**src/rtl/seg7_scan_ctrl_pkg.sv**
```systemverilog
// Shared types and elaboration helpers for the multiplexed 7-segment scanner.
// Holds the scan FSM encoding and the width helpers used to size the counters.
package seg7_scan_ctrl_pkg;

  typedef enum logic [1:0] {
    ST_IDLE = 2'd0,
    ST_SCAN = 2'd1,
    ST_GAP  = 2'd2
  } state_t;

  // Ceiling log2. Returns 0 for values 0 and 1; callers clamp to a 1-bit minimum.
  function automatic int clog2(input int value);
    int r;
    r = 0;
    while ((1 << r) < value) begin
      r = r + 1;
    end
    return r;
  endfunction

  function automatic int max2(input int a, input int b);
    return (a > b) ? a : b;
  endfunction

endpackage

```
**src/rtl/seg7_lz_mask.sv**
```systemverilog
// Leading-zero blanking mask: digit i is blanked when blanking is requested,
// it is not digit 0, and every nibble from i up to the top digit is zero.
module seg7_lz_mask
  import seg7_scan_ctrl_pkg::*;
#(
  parameter int NUM_DIGITS = 8
) (
  input  logic [4*NUM_DIGITS-1:0] word_i,
  input  logic                    blank_lz_i,
  output logic [NUM_DIGITS-1:0]   mask_o
);

  logic                  upper_zero;
  logic [NUM_DIGITS-1:0] mask;

  // Walk from the most significant digit downwards, accumulating "all zero so far".
  always_comb begin
    upper_zero = 1'b1;
    mask       = '0;
    for (int i = NUM_DIGITS - 1; i >= 0; i--) begin
      upper_zero = upper_zero & (word_i[4*i +: 4] == 4'h0);
      mask[i]    = blank_lz_i & (i != 0) & upper_zero;
    end
  end

  assign mask_o = mask;

endmodule

```
**src/rtl/seg7_scan_ctrl.sv**
```systemverilog
// Time-multiplexed scanner for NUM_DIGITS common-anode digits sharing one hex
// decoder, with an all-off guard gap between slots and frame-aligned updates.
module seg7_scan_ctrl
  import seg7_scan_ctrl_pkg::*;
#(
  parameter int NUM_DIGITS = 8,
  parameter int PRESCALE   = 50000,
  parameter int GUARD      = 16
) (
  input  logic                    clk,
  input  logic                    rst,
  input  logic                    enable,
  input  logic                    blank_lz,
  // Handshake: a word transfers on any clk edge where load_valid and load_ready
  // are both 1. load_ready is low while a word waits in the shadow register;
  // load_data is ignored otherwise and the producer keeps load_valid asserted.
  input  logic                    load_valid,
  output logic                    load_ready,
  input  logic [4*NUM_DIGITS-1:0] load_data,
  output logic [NUM_DIGITS-1:0]   digit_sel,
  output logic [3:0]              nibble,
  output logic                    blank,
  output logic                    frame_done,
  output state_t                  dbg_state
);

  localparam int IDX_W = max2(clog2(NUM_DIGITS), 1);
  localparam int CNT_W = max2(max2(clog2(PRESCALE), clog2(GUARD)), 1);

  localparam logic [IDX_W-1:0] IDX_LAST = IDX_W'(NUM_DIGITS - 1);
  localparam logic [CNT_W-1:0] P_LAST   = CNT_W'(PRESCALE - 1);
  localparam logic [CNT_W-1:0] G_LAST   = CNT_W'((GUARD > 0) ? GUARD - 1 : 0);
  localparam bit               HAS_GAP  = (GUARD > 0);

  state_t                  state_q, state_d;
  logic [IDX_W-1:0]        idx_q, idx_d;
  logic [CNT_W-1:0]        cnt_q, cnt_d;
  logic [4*NUM_DIGITS-1:0] active_q, active_d;
  logic [4*NUM_DIGITS-1:0] shadow_q, shadow_d;
  logic                    pending_q, pending_d;

  logic [NUM_DIGITS-1:0]   digit_sel_q, digit_sel_d;
  logic [3:0]              nibble_q, nibble_d;
  logic                    blank_q, blank_d;
  logic                    load_ready_q, load_ready_d;
  logic                    frame_done_q, frame_done_d;

  logic                    accept;
  logic                    advance;
  logic                    wrap;
  logic [NUM_DIGITS-1:0]   lz_mask;

  // Blanking is evaluated on the word that will be on display after this edge.
  seg7_lz_mask #(
    .NUM_DIGITS (NUM_DIGITS)
  ) u_lz_mask (
    .word_i     (active_d),
    .blank_lz_i (blank_lz),
    .mask_o     (lz_mask)
  );

  assign accept = load_valid & ~pending_q;

  always_comb begin
    state_d   = state_q;
    idx_d     = idx_q;
    cnt_d     = cnt_q;
    active_d  = active_q;
    shadow_d  = shadow_q;
    pending_d = pending_q;
    advance   = 1'b0;
    wrap      = 1'b0;

    unique case (state_q)
      ST_IDLE: begin
        idx_d = '0;
        cnt_d = '0;
        if (pending_q) begin
          active_d  = shadow_q;
          pending_d = 1'b0;
        end
        if (enable) begin
          state_d = ST_SCAN;
        end
      end
      ST_SCAN: begin
        if (!enable) begin
          state_d = ST_IDLE;
          idx_d   = '0;
          cnt_d   = '0;
        end else if (cnt_q == P_LAST) begin
          cnt_d = '0;
          if (HAS_GAP) begin
            state_d = ST_GAP;
          end else begin
            advance = 1'b1;
          end
        end else begin
          cnt_d = cnt_q + CNT_W'(1);
        end
      end
      ST_GAP: begin
        if (!enable) begin
          state_d = ST_IDLE;
          idx_d   = '0;
          cnt_d   = '0;
        end else if (cnt_q == G_LAST) begin
          cnt_d   = '0;
          state_d = ST_SCAN;
          advance = 1'b1;
        end else begin
          cnt_d = cnt_q + CNT_W'(1);
        end
      end
      default: begin
        state_d = ST_IDLE;
        idx_d   = '0;
        cnt_d   = '0;
      end
    endcase

    if (advance) begin
      if (idx_q == IDX_LAST) begin
        idx_d = '0;
        wrap  = 1'b1;
      end else begin
        idx_d = idx_q + IDX_W'(1);
      end
    end

    // A waiting word only replaces the active one on the frame wrap, so every
    // frame shows digits from a single word.
    if (wrap && pending_q) begin
      active_d  = shadow_q;
      pending_d = 1'b0;
    end

    if (accept) begin
      shadow_d  = load_data;
      pending_d = 1'b1;
    end
  end

  always_comb begin
    digit_sel_d  = '1;
    nibble_d     = 4'h0;
    blank_d      = 1'b1;
    frame_done_d = wrap;
    load_ready_d = ~pending_d;
    if (state_d == ST_SCAN) begin
      digit_sel_d[idx_d] = 1'b0;
      nibble_d           = active_d[{idx_d, 2'b00} +: 4];
      blank_d            = lz_mask[idx_d];
    end
  end

  always_ff @(posedge clk) begin
    if (rst) begin
      state_q      <= ST_IDLE;
      idx_q        <= '0;
      cnt_q        <= '0;
      active_q     <= '0;
      shadow_q     <= '0;
      pending_q    <= 1'b0;
      digit_sel_q  <= '1;
      nibble_q     <= 4'h0;
      blank_q      <= 1'b1;
      load_ready_q <= 1'b1;
      frame_done_q <= 1'b0;
    end else begin
      state_q      <= state_d;
      idx_q        <= idx_d;
      cnt_q        <= cnt_d;
      active_q     <= active_d;
      shadow_q     <= shadow_d;
      pending_q    <= pending_d;
      digit_sel_q  <= digit_sel_d;
      nibble_q     <= nibble_d;
      blank_q      <= blank_d;
      load_ready_q <= load_ready_d;
      frame_done_q <= frame_done_d;
    end
  end

  assign digit_sel  = digit_sel_q;
  assign nibble     = nibble_q;
  assign blank      = blank_q;
  assign load_ready = load_ready_q;
  assign frame_done = frame_done_q;
  assign dbg_state  = state_q;

endmodule

```
**config.mk**
```make
export PLATFORM = asap7
export DESIGN_NAME = seg7_scan_ctrl
export DESIGN_NICKNAME = d
export VERILOG_FILES = /design/src/rtl/seg7_scan_ctrl_pkg.sv /design/src/rtl/seg7_lz_mask.sv /design/src/rtl/seg7_scan_ctrl.sv
export SDC_FILE = /design/constraint.sdc
export NUM_CORES = 1
export LEC_CHECK = 0
export BUFFER_PORTS_ARGS = -buffer_cell BUFx2_ASAP7_75t_R
export CAP_MARGIN = 20
export CORE_MARGIN = 1
export CORE_UTILIZATION = 55
export CORNER = TC
export CTS_CLUSTER_DIAMETER = 20
export DETAILED_ROUTE_END_ITERATION = 8
export GPL_ROUTABILITY_DRIVEN = 1
export GPL_TIMING_DRIVEN = 0
export HOLD_SLACK_MARGIN = 5.0
export PLACE_DENSITY = 0.77
export SYNTH_ARGS = -nofsm -noshare
export SYNTH_HDL_FRONTEND = slang
export SYNTH_SLANG_ARGS = --single-unit
```
**constraint.sdc**
```tcl
# times in ps, capacitances in fF
create_clock -name clk -period 427 [get_ports clk]
set_input_delay 85.4 -clock clk [delete_from_list [all_inputs] [get_ports clk]]
set_output_delay 85.4 -clock clk [all_outputs]
set_load 0.5 [all_outputs]
```
**asap7_excerpts/config.mk**
```make
# From asap7/config.mk (excerpt)
# The design's config.mk overrides what is set with ?=.
export DONT_USE_CELLS          = *x1p*_ASAP7* *xp*_ASAP7*
export DONT_USE_CELLS          += SDF* ICG*
export PLACE_DENSITY ?= 0.60
export MIN_ROUTING_LAYER       ?= M2
export MIN_CLK_ROUTING_LAYER   ?= M4
export MAX_ROUTING_LAYER       ?= M7
```
**asap7_excerpts/tech.lef**
```lef
# From asap7/lef/asap7_tech_1x_201209.lef (excerpt)
LAYER M2
  TYPE ROUTING ;
  DIRECTION HORIZONTAL ;
  WIDTH 0.018 ;
  PITCH 0.045 0.036 ;
END M2
LAYER M3
  TYPE ROUTING ;
  DIRECTION VERTICAL ;
  PITCH 0.036 ;
  WIDTH 0.018 ;
END M3
LAYER M4
  TYPE ROUTING ;
  DIRECTION HORIZONTAL ;
  PITCH 0.048 ;
  WIDTH 0.024 ;
END M4
LAYER M5
  TYPE ROUTING ;
  DIRECTION VERTICAL ;
  PITCH 0.048 ;
  WIDTH 0.024 ;
END M5
LAYER M6
  TYPE ROUTING ;
  DIRECTION HORIZONTAL ;
  PITCH 0.064 ;
  WIDTH 0.032 ;
END M6
LAYER M7
  TYPE ROUTING ;
  DIRECTION VERTICAL ;
  PITCH 0.064 ;
  WIDTH 0.032 ;
  TYPE ROUTING ;
  DIRECTION VERTICAL ;
END M7
# From asap7/lef/asap7sc7p5t_28_R_1x_220121a.lef (excerpt)
SITE asap7sc7p5t
  CLASS CORE ;
  SIZE 0.054 BY 0.270 ;
END asap7sc7p5t
```
**asap7_excerpts/setRC.tcl**
```tcl
# From asap7/setRC.tcl (excerpt)
# kohm/um and fF/um, for estimates until the routed wires are extracted.
set_layer_rc -layer M2 -resistance 4.62311E-02 -capacitance 1.84542E-01
set_layer_rc -layer M3 -resistance 3.63251E-02 -capacitance 1.53955E-01
set_layer_rc -layer M4 -resistance 2.03083E-02 -capacitance 1.89434E-01
set_layer_rc -layer M5 -resistance 1.93005E-02 -capacitance 1.71593E-01
set_layer_rc -layer M6 -resistance 1.18619E-02 -capacitance 1.76146E-01
set_layer_rc -layer M7 -resistance 1.25311E-02 -capacitance 1.47030E-01
set_wire_rc -signal -resistance 3.23151E-02 -capacitance 1.73323E-01
set_wire_rc -clock -resistance 5.13971E-02 -capacitance 1.44549E-01
```
**asap7_excerpts/cells.lib**
```liberty
/* An excerpt, not the whole library; the values are those that the flow read. Cells: for some kinds
   of gate, the type with the most total area after synthesis of run 1. Some cells of the worst
   setup path after synthesis of run 1 are included. Some of that path's arcs have their delay
   table, with only the index points near the path's slews and loads. Where several tables fit an
   arc's edges, the slowest sets its delay; tables that set no delay on this path are left out.
   Units and nominal conditions, the same in each file, are given once. Other cells, attributes and
   tables are omitted. */
/* asap7/lib/NLDM/asap7sc7p5t_INVBUF_RVT_TT_nldm_220122.lib.gz */
library (asap7sc7p5t_INVBUF_RVT_TT_nldm_211120) {
  delay_model : table_lookup;
  capacitive_load_unit (1,ff);
  leakage_power_unit : "1pW";
  time_unit : "1ps";
  voltage_unit : "1V";
  nom_temperature : 25;
  nom_voltage : 0.7;
  operating_conditions (PVT_0P7V_25C) {
    process : 1;
    temperature : 25;
    voltage : 0.7;
  }
  cell (INVx1_ASAP7_75t_R) {
    area : 0.04374;
    leakage_power () {
      value : 51.1588;
    }
    pin (Y) {
      direction : output;
      function : "!A";
    }
    pin (A) {
      direction : input;
      capacitance : 0.619928;
    }
  }
}
/* asap7/lib/NLDM/asap7sc7p5t_OA_RVT_TT_nldm_211120.lib.gz */
library (asap7sc7p5t_OA_RVT_TT_nldm_211120) {
  cell (OA211x2_ASAP7_75t_R) {
    area : 0.11664;
    leakage_power () {
      value : 158.446;
    }
    pin (Y) {
      direction : output;
      function : "(A1 * B * C) + (A2 * B * C)";
    }
    pin (A1) {
      direction : input;
      capacitance : 0.488092;
    }
    pin (A2) {
      direction : input;
      capacitance : 0.516908;
    }
    pin (B) {
      direction : input;
      capacitance : 0.393812;
    }
    pin (C) {
      direction : input;
      capacitance : 0.404454;
    }
  }
}
/* asap7/lib/NLDM/asap7sc7p5t_SEQ_RVT_TT_nldm_220123.lib */
library (asap7sc7p5t_SEQ_RVT_TT_nldm_220123) {
  lu_table_template (delay_template_7x7) {
    variable_1 : input_net_transition;
    variable_2 : total_output_net_capacitance;
  }
  cell (DFFHQNx1_ASAP7_75t_R) {
    area : 0.2916;
    leakage_power () {
      value : 229.737;
    }
    pin (QN) {
      direction : output;
      function : "IQN";
      timing () {
        related_pin : "CLK";
        timing_sense : non_unate;
        timing_type : rising_edge;
        cell_fall (delay_template_7x7) {
          index_1 ("5, 10, 20");
          index_2 ("1.44, 2.88, 5.76, 11.52");
          values ( \
            "50.6291, 58.9449, 71.3712, 92.0028", \
            "52.3665, 60.6831, 73.1098, 93.7363", \
            "55.6394, 63.9543, 76.3841, 97.0178" \
          );
        }
      }
    }
    pin (CLK) {
      direction : input;
      capacitance : 0.474736;
    }
    pin (D) {
      direction : input;
      capacitance : 0.558822;
    }
    ff (IQN,IQNN) {
      clocked_on : "CLK";
      next_state : "!D";
    }
  }
}
/* asap7/lib/NLDM/asap7sc7p5t_SIMPLE_RVT_TT_nldm_211120.lib.gz */
library (asap7sc7p5t_SIMPLE_RVT_TT_nldm_211120) {
  lu_table_template (delay_template_7x7_x1) {
    variable_1 : input_net_transition;
    variable_2 : total_output_net_capacitance;
  }
  cell (AND2x2_ASAP7_75t_R) {
    area : 0.08748;
    pin (Y) {
      direction : output;
      function : "(A * B)";
      timing () {
        related_pin : "B";
        timing_sense : positive_unate;
        timing_type : combinational;
        cell_rise (delay_template_7x7_x1) {
          index_1 ("5, 10");
          index_2 ("1.44, 2.88, 5.76");
          values ( \
            "19.3874, 22.9997, 29.2926", \
            "21.042, 24.6474, 30.9179" \
          );
        }
      }
    }
    pin (A) {
      direction : input;
      capacitance : 0.483326;
    }
    pin (B) {
      direction : input;
      capacitance : 0.526322;
    }
  }
  cell (AND3x1_ASAP7_75t_R) {
    area : 0.08748;
    leakage_power () {
      value : 100.76;
    }
    pin (Y) {
      direction : output;
      function : "(A * B * C)";
    }
    pin (A) {
      direction : input;
      capacitance : 0.589755;
    }
    pin (B) {
      direction : input;
      capacitance : 0.553015;
    }
    pin (C) {
      direction : input;
      capacitance : 0.55229;
    }
  }
  cell (NAND2x1_ASAP7_75t_R) {
    area : 0.08748;
    leakage_power () {
      value : 91.2355;
    }
    pin (Y) {
      direction : output;
      function : "(!A) + (!B)";
    }
    pin (A) {
      direction : input;
      capacitance : 0.990183;
    }
    pin (B) {
      direction : input;
      capacitance : 0.990331;
    }
  }
  cell (OR2x2_ASAP7_75t_R) {
    area : 0.08748;
    pin (Y) {
      direction : output;
      function : "(A) + (B)";
      timing () {
        related_pin : "B";
        timing_sense : positive_unate;
        timing_type : combinational;
        cell_fall (delay_template_7x7_x1) {
          index_1 ("20, 40, 80");
          index_2 ("1.44, 2.88, 5.76");
          values ( \
            "27.3217, 30.7461, 36.4453", \
            "33.2661, 36.7419, 42.4701", \
            "41.655, 45.286, 51.1951" \
          );
        }
      }
    }
    pin (A) {
      direction : input;
      capacitance : 0.506717;
    }
    pin (B) {
      direction : input;
      capacitance : 0.520764;
    }
  }
  cell (OR3x1_ASAP7_75t_R) {
    area : 0.08748;
    pin (Y) {
      direction : output;
      function : "(A) + (B) + (C)";
      timing () {
        related_pin : "C";
        timing_sense : positive_unate;
        timing_type : combinational;
        cell_fall (delay_template_7x7_x1) {
          index_1 ("10, 20, 40");
          index_2 ("1.44, 2.88");
          values ( \
            "32.6708, 38.621", \
            "34.7543, 40.6799", \
            "38.4776, 44.4442" \
          );
        }
      }
    }
    pin (A) {
      direction : input;
      capacitance : 0.591509;
    }
    pin (B) {
      direction : input;
      capacitance : 0.553062;
    }
    pin (C) {
      direction : input;
      capacitance : 0.553348;
    }
  }
  cell (OR4x2_ASAP7_75t_R) {
    area : 0.11664;
    pin (Y) {
      direction : output;
      function : "(A) + (B) + (C) + (D)";
      timing () {
        related_pin : "B";
        timing_sense : positive_unate;
        timing_type : combinational;
        cell_fall (delay_template_7x7_x1) {
          index_1 ("40, 80, 160");
          index_2 ("1.44, 2.88, 5.76");
          values ( \
            "51.0508, 55.7372, 63.1759", \
            "59.5007, 64.3237, 71.7995", \
            "72.8647, 77.8764, 85.657" \
          );
        }
      }
    }
    pin (A) {
      direction : input;
      capacitance : 0.594252;
    }
    pin (B) {
      direction : input;
      capacitance : 0.551577;
    }
    pin (C) {
      direction : input;
      capacitance : 0.548324;
    }
    pin (D) {
      direction : input;
      capacitance : 0.565738;
    }
  }
  cell (OR5x1_ASAP7_75t_R) {
    area : 0.11664;
    pin (Y) {
      direction : output;
      function : "(A) + (B) + (C) + (D) + (E)";
      timing () {
        related_pin : "E";
        timing_sense : positive_unate;
        timing_type : combinational;
        cell_fall (delay_template_7x7_x1) {
          index_1 ("20, 40");
          index_2 ("1.44, 2.88, 5.76");
          values ( \
            "52.9409, 60.2208, 72.0801", \
            "56.1852, 63.4548, 75.3126" \
          );
        }
      }
    }
    pin (A) {
      direction : input;
      capacitance : 0.516661;
    }
    pin (B) {
      direction : input;
      capacitance : 0.469667;
    }
    pin (C) {
      direction : input;
      capacitance : 0.468006;
    }
    pin (D) {
      direction : input;
      capacitance : 0.468636;
    }
    pin (E) {
      direction : input;
      capacitance : 0.505944;
    }
  }
  cell (XOR2x2_ASAP7_75t_R) {
    area : 0.16038;
    pin (Y) {
      direction : output;
      function : "(A * !B) + (!A * B)";
      timing () {
        related_pin : "B";
        timing_sense : negative_unate;
        timing_type : combinational;
        when : "A";
        cell_rise (delay_template_7x7_x1) {
          index_1 ("5, 10, 20");
          index_2 ("1.44, 2.88");
          values ( \
            "32.5345, 36.3248", \
            "34.2749, 38.0655", \
            "37.7394, 41.5295" \
          );
        }
      }
    }
    pin (A) {
      direction : input;
      capacitance : 0.920837;
    }
    pin (B) {
      direction : input;
      capacitance : 0.972031;
    }
  }
}
```
# ---- Cells and area after synthesis of run 1, for the excerpt's cell types
# lib_cell count area_um2
set synth_cells_by_type {}
lappend synth_cells_by_type {DFFHQNx1 101 29.452}
lappend synth_cells_by_type {OA211x2 61 7.115}
lappend synth_cells_by_type {NAND2x1 78 6.823}
lappend synth_cells_by_type {AND3x1 29 2.537}
lappend synth_cells_by_type {INVx1 57 2.493}
lappend synth_cells_by_type {OR3x1 18 1.575}
lappend synth_cells_by_type {AND2x2 17 1.487}
lappend synth_cells_by_type {XOR2x2 4 0.642}
lappend synth_cells_by_type {OR2x2 6 0.525}
lappend synth_cells_by_type {OR4x2 1 0.117}
lappend synth_cells_by_type {OR5x1 1 0.117}
lappend synth_cells_by_type {{other types (24)} 148 16.228}
lappend synth_cells_by_type {total 521 69.109}

# ---- Worst setup path after synthesis of run 1, arc by arc
# Ideal clock, no wire load.
dict set report synth_launch {
  path_kind {register to register}
  launch_clock_arrival_ps 0.0
}
# lib_cell arc edge_in_out input_transition_ps output_load_fF arc_delay_ps
set synth_path_arcs {}
lappend synth_path_arcs {DFFHQNx1 {CLK to QN} {rise to fall} 0.0 4.30 63.3}
lappend synth_path_arcs {OR4x2 {B to Y} {fall to fall} 43.9 3.71 58.7}
lappend synth_path_arcs {OR5x1 {E to Y} {fall to fall} 25.6 2.60 59.7}
lappend synth_path_arcs {OR3x1 {C to Y} {fall to fall} 29.8 2.05 39.1}
lappend synth_path_arcs {OR2x2 {B to Y} {fall to fall} 21.2 3.01 31.4}
lappend synth_path_arcs {OR3x1 {C to Y} {fall to fall} 16.9 2.60 38.9}
lappend synth_path_arcs {OR3x1 {C to Y} {fall to fall} 24.9 1.51 35.9}
lappend synth_path_arcs {XOR2x2 {B to Y} {fall to rise} 17.8 0.53 34.6}
lappend synth_path_arcs {AND2x2 {B to Y} {rise to rise} 9.2 0.56 18.6}
dict set report synth_capture {
  t_arrival_ps 380.3
  required_ps 409.7
  slack_ps 29.4
}

==> metrics.cfg, run 1 <==
[floorplan]
num_rows=41
die_y_um=13.2
die-area_sq_um=174
core_area_sq_um=124
ios=54
die_x_um=13.2
start_util_pct=55.9

[yosys]
syn_nets=558
yosysWarnings=1
async_reset_ff_share_pct=0
synth.distinct_cells=35
synth.avg_cell_area_sq_um=0.133
yosysSeqAreaShare_pct=42.6
ys.flop_type=DFFHQNx1
synthCells=521
ys_ff_latch=101
syn_area_sq_um=69.1

[setup_path]
cp.arrival_ps=473
crit_chain=AND4x1, AND4x1, AO32x1, AND2x2, BUFx3, BUFx3, BUFx2, BUFx2, OA211x2
reg2reg_depth=9
path_buf_inv=4
endpoint_kind=flip-flop
r2r-end=active_q[22]
critical_path.top_delay_family=buffers and inverters
worstPathRequired_ps=482
path_class=flip-flop to flip-flop
startpoint=cnt_q[13]
worstPathMaxFanout=10
r2r_slack_ps=9
startpoint_type=flip-flop
r2r-start=cnt_q[13]
cp_slowest_stage_delay_ps=67
slowest_stage=DFFHQNx1

[timing]
fin_ws_ps=8.69
tns_ps=0
skew_ps=5.31
max_freq_mhz=2390
fin_crit_sh_pct=98.0
maxSlewHeadroom_pct=74.8
period_minus_slack_ps=418
finalMaxSlewViolations=0
rsz0062_at_grt=false
hold_viol=0
worst_pin_slew_ps=80.7
setup_viol=0

[clock_tree]
cts_hold_buf=0
cts.path.max_buffers=2
ctsRootBufferMaster=BUFx4
clk_latency_ps=66
clk_pin_slew_worst_paths_ps=28
htreeDepth=3
clkSinkCount=101
cts_buffers=9
cts_tree=built

[drt]
avgViaCountPerCell=7.25
wl_per_cell_um=1.98
drt_wl_total_mm=1.36
drc=0
drtPass1Iterations=4
vias=4962
drt_iter0_markers=150
antenna_left=0

[cells_and_area]
syn2layout_area_growth_pct=13.4
fillers=651
antenna_cells_inserted=0
final_nets=634
regArea_sq_um=29.5
drive_gt1_share_pct=38.0
multi_input_area_sq_um=34.4

[grt]
grtUsageTotal_pct=9.61
grt_pass1_wl_mm=2.17
grt_pass1_vias=4524
globalRoute.totalOverflow=0
grt_max_degree=16

[min_path]
min_to=active_q[19]
min_from=rst
holdPathStages=2
hold_class=input port to flip-flop

[status]
status=completed

[job]
drv_cap=0

[place]
portBuffers=52
preCtsSetupSlack_ps=1.88
hpwl_mm=1.03
gp_congestion=0.606

[pwr]
peakVddDrop_mv=6.58
pwr_density_cell_nw_per_um2=7360
p_total_uw=576
leakagePower_uw=0.0707

flip-flops by register name, summed over array words and instances (netlist names):
signal      count
load_ready      1
dbg_state       2
blank           1
nibble          4
pending_q       1
frame_done      1
idx_q           3
shadow_q       32
digit_sel       8
active_q       32
cnt_q          16
cell families (layout without fill, tap and decap cells):
family,count (synthesis),after routing,share of synthesized area (%)
AOI/OAI and AO/OA,137,137,23.2
xor gates and xnor gates,4,4,0.928
buffers and inverters,92,173,7.62
DFF,101,101,42.6
and+or+nand+nor,187,187,25.6
cell usage after synthesis (2+ instances only):
cell / n / area, sq um
OAI22x1: 12 / 1.75
INVx1: 57 / 2.49
OR3x1: 18 / 1.57
AND2x2: 17 / 1.49
OAI21x1: 7 / 0.816
AND5x1: 9 / 1.05
XOR2x2: 4 / 0.642
NOR2x1: 2 / 0.175
OA21x2: 18 / 1.84
NOR3x1: 5 / 0.802
AOI211x1: 3 / 0.525
OR2x2: 6 / 0.525
AO32x1: 7 / 0.816
AND3x1: 29 / 2.54
AO21x1: 20 / 1.75
OA211x2: 61 / 7.12
BUFx6f: 2 / 0.292
AND4x1: 13 / 1.33
BUFx3: 5 / 0.437
OR4x1: 4 / 0.408
AOI21x1: 3 / 0.350
BUFx2: 28 / 2.04
DFFHQNx1: 101 / 29.5
AO221x1: 2 / 0.292
NAND2x1: 78 / 6.82
area by class of cell:
| type | count | share of cell area [%] |
|---|---|---|
| clock buffers | 14 | 2.27 |
| repair buffers | 65 | 6.29 |
| clock inverters | 2 | 0.186 |
| multi-input cells | 328 | 43.9 |
| inverters | 57 | 3.18 |
| plain buffers | 35 | 3.54 |
| flip-flops and latches | 101 | 37.6 |
| well taps | 82 | 3.05 |
per-stage QoR:
| step | area (sq um) | instances | hold slack [ps] | util [%] |
|---|---|---|---|---|
| 2_1_floorplan | 69.1 | 521 | 62.2 | - |
| 3_3_place_gp | 75.3 | 655 | 66.7 | 60.8 |
| 3_5_place_dp | 75.3 | 655 | 65.9 | 60.8 |
| 4_1_cts | 77.3 | 672 | 39.1 | 62.5 |
| 5_1_grt | 78.4 | 684 | 34.3 | 63.3 |
| 6_report | 78.4 | 684 | 39.5 | 63.3 |
how the worst max path moves through the flow:
stage / cells past startpoint / slack [ps] / endpoint
3_3_place_gp: 9 / 3 / active_q[18]
5_1_grt: 9 / 0.1 / active_q[25]
4_1_cts: 9 / 0.08 / nibble[3]
6_report: 9 / 9 / active_q[22]
3_5_place_dp: 9 / 2 / active_q[17]
2_1_floorplan: 8 / 29 / cnt_q[15]
placed cells by master (no fill, tap or decap), drive strengths merged:
master and count:
AND2 18, AND3 29, AND4 14, AND5 9, AO21 20, AO22 1, AO221 2, AO31 1
AO32 7, AOI21 3, AOI211 3, BUF 114, DFFHQN 101, INV 59, NAND2 78, NAND3 1
NOR2 2, NOR3 6, OA21 18, OA211 61, OA221 1, OA31 1, OAI21 7, OAI22 12
OR2 6, OR3 18, OR4 5, OR5 1, XOR2 4
report_power, final:
group / leakage (uW) / internal (uW) / switching, uW
clock: 0.00246 / 79.8 / 88.7
combinational: 0.0458 / 48.8 / 43.4
sequential: 0.0225 / 299 / 16.1
metal layers:
metal	up-vias	share of wire (%)	track usage [%]	wire length, um
M1	1983	-	-	-
M2	2633	39	21.7	536
M3	308	48	19.0	647
M4	38	10	3.62	136
M5	0	2.7	2.74	37
M6	0	0	0	0
M7	-	0	0	0
what timing repair did:
item / CTS / global route
setup endpoints to repair: 9 / 25
gates resized for setup: 0 / 0
cloned: 0 / 0
setup buffers: 1 / 12
pin swaps: 0 / 3
(Power assumes the default switching activity.)
==> run 2, diff against run 1 <==
--- a/config.mk
+++ b/config.mk
@@ -5,17 +5,18 @@
 export SDC_FILE = /design/constraint.sdc
 export NUM_CORES = 1
 export LEC_CHECK = 0
+export ABC_CLOCK_PERIOD_IN_PS = 427
 export BUFFER_PORTS_ARGS = -buffer_cell BUFx2_ASAP7_75t_R
 export CAP_MARGIN = 20
 export CORE_MARGIN = 1
-export CORE_UTILIZATION = 55
+export CORE_UTILIZATION = 35
 export CORNER = TC
 export CTS_CLUSTER_DIAMETER = 20
 export DETAILED_ROUTE_END_ITERATION = 8
-export GPL_ROUTABILITY_DRIVEN = 1
+export GPL_ROUTABILITY_DRIVEN = 0
 export GPL_TIMING_DRIVEN = 0
 export HOLD_SLACK_MARGIN = 5.0
-export PLACE_DENSITY = 0.77
+export PLACE_DENSITY = 0.54
 export SYNTH_ARGS = -nofsm -noshare
 export SYNTH_HDL_FRONTEND = slang
 export SYNTH_SLANG_ARGS = --single-unit
==> metrics.cfg, run 2 (synthesis gave the netlist of run 1 again) <==
[floorplan]
die_y_um=16.1  ; was 13.2 um
core_area_sq_um=193  ; was 124 sq um
die_x_um=16.1  ; was 13.2 um
die-area_sq_um=258  ; was 174 sq um
num_rows=51  ; was 41
start_util_pct=35.9  ; was 55.9%
ios=54  ; unchanged

[setup_path]
worstPathMaxFanout=10  ; unchanged
cp_slowest_stage_delay_ps=70  ; was 67 ps
path_class=flip-flop to flip-flop  ; unchanged
endpoint_kind=flip-flop  ; unchanged
r2r-start=cnt_q[12]  ; was cnt_q[13]
startpoint_type=flip-flop  ; unchanged
cp.arrival_ps=467  ; was 473 ps
critical_path.top_delay_family=compound AO/OA/AOI/OAI gates  ; was buffers and inverters
slowest_stage=DFFHQNx1  ; unchanged
path_buf_inv=3  ; was 4
startpoint=cnt_q[12]  ; was cnt_q[13]
crit_chain=AND4x1, AND4x1, AO32x1, NAND2x1, BUFx2, BUFx3, BUFx4f, OAI22x1, AO32x1, OA21x2  ; was AND4x1, AND4x1, AO32x1, AND2x2, BUFx3, BUFx3, BUFx2, BUFx2, OA211x2
worstPathRequired_ps=480  ; was 482 ps
reg2reg_depth=10  ; was 9
r2r_slack_ps=13  ; was 9 ps
r2r-end=nibble[1]  ; was active_q[22]

[grt]
grtUsageTotal_pct=7.12  ; was 9.61%
grt_max_degree=17  ; was 16
globalRoute.totalOverflow=0  ; unchanged
grt_pass1_vias=4659  ; was 4524
grt_pass1_wl_mm=2.35  ; was 2.17 mm

[timing]
maxSlewHeadroom_pct=74.4  ; was 74.8%
rsz0062_at_grt=false  ; unchanged
skew_ps=5.80  ; was 5.31 ps
fin_crit_sh_pct=96.9  ; was 98.0%
whs_ps=39.2  ; was 39.5 ps
period_minus_slack_ps=414  ; was 418 ps
fin_ws_ps=13.3  ; was 8.69 ps
setup_viol=0  ; unchanged
worst_pin_slew_ps=82.0  ; was 80.7 ps
finalMaxSlewViolations=0  ; unchanged
hold_viol=0  ; unchanged
max_freq_mhz=2420  ; was 2390 MHz

[place]
hpwl_mm=1.15  ; was 1.03 mm
preCtsSetupSlack_ps=-2.85  ; was 1.88 ps
portBuffers=52  ; unchanged

[status]
status=completed  ; unchanged

[drt]
antenna_left=0  ; unchanged
drt_iter0_markers=110  ; was 150
vias=4938  ; was 4962
wl_per_cell_um=2.16  ; was 1.98 um
wl_m2_um=656  ; was 536 um
drc=0  ; unchanged
drt_wl_total_mm=1.51  ; was 1.36 mm
avgViaCountPerCell=7.07  ; was 7.25
routed-wl-m4_um=111  ; was 136 um
drtPass1Iterations=4  ; unchanged
wl_m3_um=710  ; was 647 um

[pwr]
leakagePower_uw=0.0701  ; was 0.0707 uW
pwr_density_cell_nw_per_um2=7580  ; was 7360 nW/um^2
peakVddDrop_mv=2.10  ; was 6.58 mV
p_total_uw=597  ; was 576 uW

[clock_tree]
clkSinkCount=101  ; unchanged
clk_pin_slew_worst_paths_ps=31  ; was 28 ps
cts_tree=built  ; unchanged
cts_hold_buf=0  ; unchanged
cts.path.max_buffers=2  ; unchanged
ctsRootBufferMaster=BUFx4  ; unchanged
htreeDepth=3  ; unchanged
cts_buffers=9  ; unchanged
clk_latency_ps=68  ; was 66 ps

[cells_and_area]
multi_input_area_sq_um=34.4  ; unchanged
final_nets=628  ; was 634
largestRegisters=active_q (32), shadow_q (32), cnt_q (16)  ; unchanged
fin_util_pct=40.9  ; was 63.3%
fillers=1009  ; was 651
syn2layout_area_growth_pct=13.9  ; was 13.4%
antenna_cells_inserted=0  ; unchanged
regArea_sq_um=29.5  ; unchanged
final_common_cell=DFFHQNx1  ; unchanged
final_cell_mix=DFFHQNx1 (101), BUFx2 (79), NAND2x1 (78)  ; was DFFHQNx1 (101), BUFx2 (83), NAND2x1 (78)
drive_gt1_share_pct=37.4  ; was 38.0%

[min_path]
min_to=active_q[19]  ; unchanged
hold_class=input port to flip-flop  ; unchanged
min_from=rst  ; unchanged
holdPathStages=2  ; unchanged

[job]
drv_cap=0  ; unchanged

run 2: cell count changes in the layout (fill, tap and decap cells not counted):
| cell | delta |
|---|---|
| BUFx3 | -6 |
| BUFx2 | -4 |
| BUFx4f | +3 |
| INVx3 | -2 |
| INVx5 | +2 |
| BUFx10 | +1 |
run 2: cell type report:
type	instances	share of cell area, %
inverters	57	3.17
clock buffers	14	2.54
flip-flops and latches	101	37.4
plain buffers	35	3.57
multi-input cells	328	43.7
clock inverters	2	0.259
well taps	102	3.78
repair buffers	59	5.59
run 2: what timing repair did:
item                                    4_1_cts  5_1_grt
pin swaps                                     1        1
setup buffers                                 3        4
endpoints found under the setup margin       21       23
endpoints found under the hold margin         0        0
resized for setup                             0        2
run 2: power breakdown:
group,switching [uW],internal (uW),leakage [uW]
Sequential,16.3,299,0.0225
Clock,95.8,92.4,0.00293
Combinational,44.1,48.9,0.0446
run 2: worst max-delay path by stage:
| stage | to | slack (ps) | cells past startpoint |
|---|---|---|---|
| 5_1_grt | nibble[0] | 4 | 10 |
| 3_3_place_gp | active_q[18] | -3 | 9 |
| 2_1_floorplan | cnt_q[15] | 29 | 8 |
| 3_5_place_dp | active_q[22] | -3 | 9 |
| 4_1_cts | active_q[22] | 2 | 9 |
| 6_report | nibble[1] | 13 | 10 |
run 2: metrics by stage:
stage               setup TNS, ps  cell area (sq um)  std cells
floorplan                       0               69.1        521
global placement            -37.8               75.9        675
detailed placement          -36.7               75.9        675
global route                    0               78.7        698
CTS                             0               78.3        694
finish                          0               78.7        698
run 2: layer usage:
layer	part of all wire, %	GRT usage [%]
M2	44	16.7
M7	0	0
M4	7.4	2.50
M6	0	0
M5	1.9	1.65
M3	47	13.8
==> run 3, diff against run 2 <==
--- a/config.mk
+++ b/config.mk
@@ -8,6 +8,8 @@
 export ABC_CLOCK_PERIOD_IN_PS = 427
 export BUFFER_PORTS_ARGS = -buffer_cell BUFx2_ASAP7_75t_R
 export CAP_MARGIN = 20
+export CELL_PAD_IN_SITES_DETAIL_PLACEMENT = 1
+export CELL_PAD_IN_SITES_GLOBAL_PLACEMENT = 2
 export CORE_MARGIN = 1
 export CORE_UTILIZATION = 35
 export CORNER = TC
@@ -16,7 +18,7 @@
 export GPL_ROUTABILITY_DRIVEN = 0
 export GPL_TIMING_DRIVEN = 0
 export HOLD_SLACK_MARGIN = 5.0
-export PLACE_DENSITY = 0.54
+export PLACE_DENSITY = 0.74
 export SYNTH_ARGS = -nofsm -noshare
 export SYNTH_HDL_FRONTEND = slang
 export SYNTH_SLANG_ARGS = --single-unit
==> metrics.cfg, run 3 (synthesis gave the netlist of run 1 again) <==
[cells_and_area]
antenna_cells_inserted=0  ; unchanged
drive_gt1_share_pct=37.8  ; was 37.4%
final_cell_mix=DFFHQNx1 (101), BUFx2 (80), NAND2x1 (78)  ; was DFFHQNx1 (101), BUFx2 (79), NAND2x1 (78)
largestRegisters=active_q (32), shadow_q (32), cnt_q (16)  ; unchanged
fillers=1205  ; was 1009
final_common_cell=DFFHQNx1  ; unchanged
final_nets=630  ; was 628
fin_util_pct=40.7  ; was 40.9%
syn2layout_area_growth_pct=13.3  ; was 13.9%

[floorplan]
die_y_um=16.1  ; unchanged
die-area_sq_um=258  ; unchanged
die_x_um=16.1  ; unchanged
start_util_pct=35.9  ; unchanged
core_area_sq_um=193  ; unchanged
ios=54  ; unchanged
num_rows=51  ; unchanged

[grt]
grt_max_degree=17  ; unchanged
grtUsageTotal_pct=7.39  ; was 7.12%
globalRoute.totalOverflow=0  ; unchanged
grt_pass1_vias=4727  ; was 4659
grt_pass1_wl_mm=2.45  ; was 2.35 mm

[clock_tree]
clk_latency_ps=67  ; was 68 ps
cts_buffers=9  ; unchanged
ctsRootBufferMaster=BUFx4  ; unchanged
cts.path.max_buffers=2  ; unchanged
htreeDepth=3  ; unchanged
cts_tree=built  ; unchanged
cts_hold_buf=0  ; unchanged
clk_pin_slew_worst_paths_ps=32  ; was 31 ps
clkSinkCount=101  ; unchanged

[place]
preCtsSetupSlack_ps=-12.1  ; was -2.85 ps
hpwl_mm=1.20  ; was 1.15 mm
portBuffers=52  ; unchanged

[drt]
wl_m2_um=724  ; was 656 um
wl_per_cell_um=2.23  ; was 2.16 um
drtPass1Iterations=4  ; unchanged
antenna_left=0  ; unchanged
wl_m3_um=701  ; was 710 um
vias=4866  ; was 4938
drt_iter0_markers=88  ; was 110
drc=0  ; unchanged
avgViaCountPerCell=6.95  ; was 7.07
routed-wl-m4_um=96  ; was 111 um
drt_wl_total_mm=1.56  ; was 1.51 mm

[timing]
rsz0062_at_grt=false  ; unchanged
period_minus_slack_ps=417  ; was 414 ps
fin_ws_ps=9.61  ; was 13.3 ps
skew_ps=5.53  ; was 5.80 ps
hold_viol=0  ; unchanged
max_freq_mhz=2400  ; was 2420 MHz
worst_pin_slew_ps=86.9  ; was 82.0 ps
finalMaxSlewViolations=0  ; unchanged
fin_crit_sh_pct=97.7  ; was 96.9%
maxSlewHeadroom_pct=72.8  ; was 74.4%
setup_viol=0  ; unchanged

[setup_path]
startpoint_type=flip-flop  ; unchanged
endpoint_kind=flip-flop  ; unchanged
worstPathRequired_ps=482  ; was 480 ps
worstPathMaxFanout=10  ; unchanged
cp.arrival_ps=472  ; was 467 ps
cp_slowest_stage_delay_ps=67  ; was 70 ps
critical_path.top_delay_family=compound AO/OA/AOI/OAI gates  ; unchanged
slowest_stage=DFFHQNx1  ; unchanged
crit_chain=AND4x1, AND4x1, AO32x2, NAND2x1, BUFx2, BUFx3, BUFx3, OAI22x1, AO32x1, OA21x2  ; was AND4x1, AND4x1, AO32x1, NAND2x1, BUFx2, BUFx3, BUFx4f, OAI22x1, AO32x1, OA21x2
path_buf_inv=3  ; unchanged
path_class=flip-flop to flip-flop  ; unchanged

[min_path]
hold_class=input port to flip-flop  ; unchanged

[pwr]
peakVddDrop_mv=1.85  ; was 2.10 mV
leakagePower_uw=0.0694  ; was 0.0701 uW
pwr_density_cell_nw_per_um2=7150  ; was 7580 nW/um^2

[status]
status=completed  ; unchanged

[job]
drv_cap=0  ; unchanged

run 3: cell types whose count changed in the layout (fill, tap and decap cells not counted), sizes merged:
cell / previous run / this run
INV: 59 / 61
run 3: metrics by stage:
stage / hold slack, ps / std cells / cell area [sq um] / total power, uW / setup TNS [ps]
floorplan: 62.2 / 521 / 69.1 / 400 / 0
global placement: 66.0 / 675 / 75.9 / 420 / -178
detailed placement: 66.7 / 675 / 75.9 / 421 / -201
CTS: 38.2 / 695 / 77.8 / 564 / 0
global route: 37.7 / 700 / 78.3 / 579 / 0
finish: 41.3 / 700 / 78.3 / 560 / 0
run 3: per-layer routing:
layer	up-vias	part of all wire, %	GRT usage (%)
M4	30	6.1	2.04
M6	0	0	0
M3	171	45	13.7
M1	1975	-	-
M2	2690	46	18.4
M5	0	2.4	1.98
M7	-	0	0
run 3: report_power, final:
part / internal [uW] / switching (uW)
Sequential: 299 / 16.3
Clock: 54.5 / 96.5
Combinational: 48.9 / 44.2
Total: 403 / 157
run 3: area by class of cell:
class / instances / area (sq um) / share of cell area (%)
Buffer: 35 / 2.78 / 3.56
Clock buffer: 12 / 1.22 / 1.56
Clock inverter: 4 / 0.379 / 0.484
Inverter: 57 / 2.49 / 3.18
Multi-Input combinational cell: 328 / 34.4 / 43.9
Sequential cell: 101 / 29.5 / 37.6
Tap cell: 102 / 2.97 / 3.80
Timing Repair Buffer: 61 / 4.58 / 5.85
run 3: worst paths after layout:
kind	startpoint	endpoint	slack, ps	cells after the start
worst max-delay path	cnt_q[12]	nibble[2]	10	10
worst max register to register	cnt_q[12]	nibble[2]	10	10
worst min register to register	active_q[19]	active_q[19]	66	1
worst min-delay path	enable	dbg_state[1]	41	2
run 3: timing repair:
action,in CTS,in global routing
setup buffers,4,5
setup endpoints to repair,24,24
pin swaps,0,1
gates resized for setup,1,1
